**config.mk**
```make
export PLATFORM = asap7
export DESIGN_NAME = topo_mux_n
export DESIGN_NICKNAME = d
export VERILOG_FILES = /design/src/rtl/topo_pkg.sv /design/src/rtl/topo_out_reg.sv /design/src/rtl/topo_mux_n.sv
export SDC_FILE = /design/constraint.sdc
export NUM_CORES = 1
export LEC_CHECK = 0
export ABC_AREA = 1
export BUFFER_PORTS_ARGS = -buffer_cell BUFx2_ASAP7_75t_R
export CAP_MARGIN = 20
export CORE_ASPECT_RATIO = 1.4
export CORE_MARGIN = 1.5
export CORE_UTILIZATION = 40
export CORNER = TC
export CTS_BUF_LIST = BUFx4_ASAP7_75t_R BUFx8_ASAP7_75t_R
export CTS_CLUSTER_DIAMETER = 15
export DETAILED_ROUTE_END_ITERATION = 8
export PLACE_DENSITY = 0.85
export SYNTH_ARGS = -nofsm -noshare
export SYNTH_HDL_FRONTEND = slang
export SYNTH_HIERARCHICAL = 1
export SYNTH_MINIMUM_KEEP_SIZE = 0
export SYNTH_SLANG_ARGS = --single-unit
export TNS_END_PERCENT = 20
```
**constraint.sdc**
```tcl
# times in ps, capacitances in fF
create_clock -name clk -period 250 [get_ports clk]
set_input_delay 62.5 -clock clk [delete_from_list [all_inputs] [get_ports clk]]
set_output_delay 62.5 -clock clk [all_outputs]
set_load 2 [all_outputs]
```
**src/rtl/topo_pkg.sv**
```systemverilog
// Shared types and helpers for the topology switch blocks in the reconfigurable fabric.
package topo_pkg;

  localparam int TOPO_N = 7;
  localparam int TOPO_W = 1;

  typedef enum logic [1:0] {
    ST_RUN    = 2'd0,
    ST_DRAIN  = 2'd1,
    ST_SWITCH = 2'd2
  } state_t;

  // Out-of-range selects fall back to the last channel, as the legacy selectors did.
  function automatic int unsigned sel_clamp(input int unsigned sel, input int unsigned n);
    return (sel >= n) ? n - 1 : sel;
  endfunction

endpackage

```
**src/rtl/topo_out_reg.sv**
```systemverilog
// Single-entry W-bit output register with valid/ready hold; data and valid are frozen while stalled.
module topo_out_reg #(
  parameter int W = 1
) (
  input  logic         clk,
  input  logic         rst,
  input  logic         in_valid_i,
  input  logic [W-1:0] in_data_i,
  output logic         in_ready_o,
  output logic         out_valid_o,
  output logic [W-1:0] out_data_o,
  input  logic         out_ready_i
);

  logic         valid_q, valid_d;
  logic [W-1:0] data_q, data_d;

  assign in_ready_o  = !valid_q || out_ready_i;
  assign out_valid_o = valid_q;
  assign out_data_o  = data_q;

  always_comb begin
    valid_d = valid_q;
    data_d  = data_q;
    if (in_valid_i && in_ready_o) begin
      valid_d = 1'b1;
      data_d  = in_data_i;
    end else if (out_ready_i) begin
      valid_d = 1'b0;
    end
  end

  always_ff @(posedge clk) begin
    if (rst) begin
      valid_q <= 1'b0;
      data_q  <= '0;
    end else begin
      valid_q <= valid_d;
      data_q  <= data_d;
    end
  end

endmodule

```
**src/rtl/topo_mux_n.sv**
```systemverilog
// N:1 flow-controlled channel selector that drains the output slot before switching channel.
// Define TOPO_MUX_XFER_CNT_EN to build the accepted-beat counter on xfer_cnt.
module topo_mux_n
  import topo_pkg::*;
#(
  parameter  int N       = TOPO_N,
  parameter  int W       = TOPO_W,
  parameter  int SEL_RST = 0,
  localparam int SW      = $clog2(N)
) (
  input  logic           clk,
  input  logic           rst,
  input  logic [N*W-1:0] din,
  input  logic [N-1:0]   din_valid,
  output logic [N-1:0]   din_ready,
  output logic [W-1:0]   dout,
  output logic           dout_valid,
  input  logic           dout_ready,
  input  logic           cfg_valid,
  input  logic [SW-1:0]  cfg_sel,
  output logic           cfg_ready,
  output logic [SW-1:0]  cur_sel,
  output logic           cfg_done,
  output logic           cfg_err,
  output logic [31:0]    xfer_cnt
);

  state_t              state_q, state_d;
  logic [SW-1:0]       cur_sel_q, cur_sel_d, pend_sel_q, pend_sel_d;
  logic                cfg_err_q, cfg_err_d;
  logic                out_free, beat_acc;
  logic [N-1:0][W-1:0] din_ch;

  assign din_ch   = din;
  assign beat_acc = din_valid[cur_sel_q] && din_ready[cur_sel_q];
  assign cur_sel  = cur_sel_q;
  assign cfg_err  = cfg_err_q;

  topo_out_reg #(.W(W)) u_out (
    .clk         (clk),
    .rst         (rst),
    .in_valid_i  (beat_acc),
    .in_data_i   (din_ch[cur_sel_q]),
    .in_ready_o  (out_free),
    .out_valid_o (dout_valid),
    .out_data_o  (dout),
    .out_ready_i (dout_ready)
  );

  always_comb begin
    state_d    = state_q;
    cur_sel_d  = cur_sel_q;
    pend_sel_d = pend_sel_q;
    cfg_err_d  = 1'b0;
    din_ready  = '0;
    cfg_ready  = 1'b0;
    cfg_done   = 1'b0;
    case (state_q)
      ST_RUN: begin
        // A beat taken alongside the config still uses the old cur_sel.
        din_ready[cur_sel_q] = out_free && !rst;
        cfg_ready            = !rst;
        if (cfg_valid && cfg_ready) begin
          pend_sel_d = SW'(sel_clamp(32'(cfg_sel), 32'(N)));
          cfg_err_d  = 32'(cfg_sel) >= 32'(N);
          state_d    = ST_DRAIN;
        end
      end
      ST_DRAIN: begin
        if (out_free) state_d = ST_SWITCH;
      end
      ST_SWITCH: begin
        cur_sel_d = pend_sel_q;
        cfg_done  = !rst;
        state_d   = ST_RUN;
      end
      default: state_d = ST_RUN;
    endcase
  end

  always_ff @(posedge clk) begin
    if (rst) begin
      state_q    <= ST_RUN;
      cur_sel_q  <= SW'(SEL_RST);
      pend_sel_q <= SW'(SEL_RST);
      cfg_err_q  <= 1'b0;
    end else begin
      state_q    <= state_d;
      cur_sel_q  <= cur_sel_d;
      pend_sel_q <= pend_sel_d;
      cfg_err_q  <= cfg_err_d;
    end
  end

`ifdef TOPO_MUX_XFER_CNT_EN
  logic [31:0] xfer_cnt_q, xfer_cnt_d;

  always_comb begin
    xfer_cnt_d = xfer_cnt_q;
    if (state_q == ST_SWITCH) xfer_cnt_d = '0;
    else if (beat_acc)        xfer_cnt_d = xfer_cnt_q + 32'd1;
  end

  always_ff @(posedge clk) begin
    if (rst) xfer_cnt_q <= '0;
    else     xfer_cnt_q <= xfer_cnt_d;
  end

  assign xfer_cnt = xfer_cnt_q;
`else
  assign xfer_cnt = '0;
`endif

endmodule

```
==> metrics.txt <==
total wire length=307 microns; Synth area leader=DFFHQNx1; fin nets=204; clock root cell=BUFx4; Vias/cell=4.84; Setup Skew=1.42 ps; Lkg Pwr=17.8 nW; placed cell count=223; slowest stage delay, CP=56 ps; post-layout min period=279 ps; top post-synthesis cells by area=DFFHQNx1 22%, BUFx2 16%, AND3x1 11%; Sw Share=32.1%; GR Util M2=8.15%; depth of the worst register-to-register path=10; wire length on M3=127 microns; M4 Use GR=3.46%; post-route ant nets=0; peak supply drop=0.00241 V; CTS tree=built; CTS sink count=11; I/O Buffers=35; Slew headroom=82.3%; Setup crit start kind=flop; die area=82.0 sq um; Power Internal=0.000111 W; part of the cycle the worst path needs=111%; worst-margin pin slew=56.6 ps; clock share of power=27.9%; fin. max-slew vios=0; CTS Buffer Depth=2; pre-CTS WS=-5.44 ps; Antenna diodes=0; Reg-to-Reg Start=cur_sel[0]; Worst-path clk slew=15 ps; synth warn=33; combinational power share=35.5%; Die Ht=10.1 microns; total gr overflow=0; Synth cell types=25; Post-DP HPWL=271 microns; layer with the highest usage=M2; 1st-pass router iterations=2; Hold Crit Class=input port to flop; vias after detailed routing=1122; Seq/Total Area, Yosys=22.1%; most frequent cell after synthesis=BUFx2; mapped cell area=14.5 sq um; Reg2Reg Setup Slack=6 ps; Initial Util=42.4%; final cell count without fillers=232; slowest CP cell=DFFHQNx1; largest net degree at the start of global routing=10; CP max FO=4; first-pass GRT wire length=479 microns; io pins=68; FF-to-FF End=u_out/out_data_o; Setup crit end=din_ready[6]; Worst path top cell family by delay=simple AND/OR/NAND/NOR gates; vias in the first global route=1143; top-area cell type share of the netlist area=22.1%; top_reg_cell synth=DFFHQNx1; fin util=55.6%; DR WL/cell=1.32 microns; CORE AREA=34.3 sq um; H-tree depth=1; GRT Total Usage=4.53%; worst path buffer plus inverter count=2; CP dominant cell by count=NOR2x1; Initial DRC Count=17; Critical Path Sink Type=output pin; critical path class=flop to output pin; Worst EP arrival=216 ps; Final Setup Violations=10; Post-synth top cells=32 x BUFx2, 18 x AND3x1, 17 x NAND2x1, 12 x INVx1, 11 x DFFHQNx1; Setup TNS=-212 ps; final worst slack=-28.5 ps; RSZ-0062 raised after global routing=yes; share of cells above drive strength 1=39.0%; CP Depth=6; DRT M2 WL=96 microns; M3 Use GR=7.93%; cells along the critical path=NOR2x1 > INVx2 > AND2x2 > NAND2x2 > NOR2x1 > BUFx2; power per cell area=8570 nW/um^2; outcome=finished with violations; row count=25; Fin. Hold Viols=0; Area growth syn-to-layout=31.2%; Crit. Startpoint=u_out/out_valid_o; Max-cap violations=0; CP required=188 ps; DRC viols=0; M4 wire length=55 microns; violated checks=setup timing; Async SR Flop Fraction=0%; Fmax=3.59 GHz; cells after synthesis=138; Clock Latency Late Sink=47 ps; DIE WIDTH=8.09 microns; Reg power frac=36.6%; Switch Pwr=0.0000524 W; Syn Area/Cell=0.105 sq um; Yosys reg bits=11; Fillers=202; GP Congestion=0.495; Num CTS Buffers=3; cts hold-fix bufs=0; WHS=33.7 ps
[power groups by stage]
| stage | Clock [W] | Combinational, W | Sequential (W) |
|---|---|---|---|
| after floorplan | 0 | 0.0000500 | 0.0000601 |
| after global placement | 0 | 0.0000513 | 0.0000615 |
| after detailed placement | 0 | 0.0000518 | 0.0000615 |
| after CTS | 0.0000466 | 0.0000570 | 0.0000598 |
| after global routing | 0.0000480 | 0.0000611 | 0.0000599 |
| final | 0.0000455 | 0.0000580 | 0.0000598 |
[stage by stage]
stage	cell area [sq um]	power [W]
5_1_grt	19.1	0.000169
3_3_place_gp	17.4	0.000113
2_1_floorplan	15.9	0.000110
4_1_cts	18.9	0.000163
6_report	19.1	0.000163
3_5_place_dp	17.4	0.000113
[metal layers]
| layer | vias up | part of all wire (%) |
|---|---|---|
| M1 | 461 | - |
| M6 | 0 | 0 |
| M4 | 31 | 18 |
| M7 | - | 0 |
| M2 | 541 | 31 |
| M3 | 89 | 41 |
| M5 | 0 | 9.1 |
[area by class of cell]
cell class	count	area, sq um	area share, %
repair buffers	46	4.04	21.2
clock buffers	4	0.408	2.14
flip-flops and latches	11	3.25	17.1
tie cells	32	1.40	7.35
multi-input cells	73	7.55	39.6
well taps	50	1.46	7.65
inverters	16	0.948	4.97
[layout by cell type (no fill, tap or decap)]
cell type and instances:
NAND2x2 3, OA21x2 1, INVx2 1, INVx3 1
BUFx3 14, DFFHQNx1 8, AO21x1 3, NAND2x1 16
OAI21x1 10, AND3x4 2, NOR2x1 4, BUFx4 4
BUFx6f 4, NOR2x2 1, INVx1 11, AND3x1 15
INVx5 1, OR4x2 1, INVx8 1, INVx4 1
DFFHQNx2 3, AND3x2 1, BUFx2 27, TIELOx1 32
BUFx12f 1, OR3x1 4, AOI21x1 8, AND2x2 2
AND2x4 2
[logic make-up after synthesis]
logic type	synth area share [%]
AOI/OAI and AO/OA	17.0
buffers and inverters	27.7
DFF	22.1
other	0.301
and+or+nand+nor	32.9
[worst min-delay path, delay by kind of cell]
family,cells,cell delay [ps]
AOI/OAI and AO/OA,2,16
buffers and inverters,1,16
[sequential cells by signal (all words and copies together) (netlist names)]
| signal | cells |
|---|---|
| cur_sel | 3 |
| state_q | 2 |
| u_out/out_data_o | 1 |
| pend_sel_q | 3 |
| cfg_err | 1 |
| u_out/out_valid_o | 1 |
[how the worst min path moves through the flow]
stage | startpoint | endpoint | slack [ps] | cells past startpoint
finish | cfg_sel[0] | pend_sel_q[0] | 34 | 3
global route | cfg_sel[0] | pend_sel_q[0] | 35 | 3
CTS | cfg_sel[0] | pend_sel_q[0] | 33 | 3
detailed placement | pend_sel_q[2] | pend_sel_q[2] | 67 | 3
global placement | pend_sel_q[2] | pend_sel_q[2] | 66 | 3
floorplan | pend_sel_q[1] | pend_sel_q[1] | 65 | 3
[repair_timing]
| item | 4_1_cts | 5_1_grt |
|---|---|---|
| resized for setup | 22 | 1 |
| pin swaps | 5 | 3 |
| endpoints found under the setup margin | 9 | 11 |
| cloned | 0 | 0 |
| setup buffers | 4 | 1 |
No activity file was read; power rests on OpenSTA's default activity.
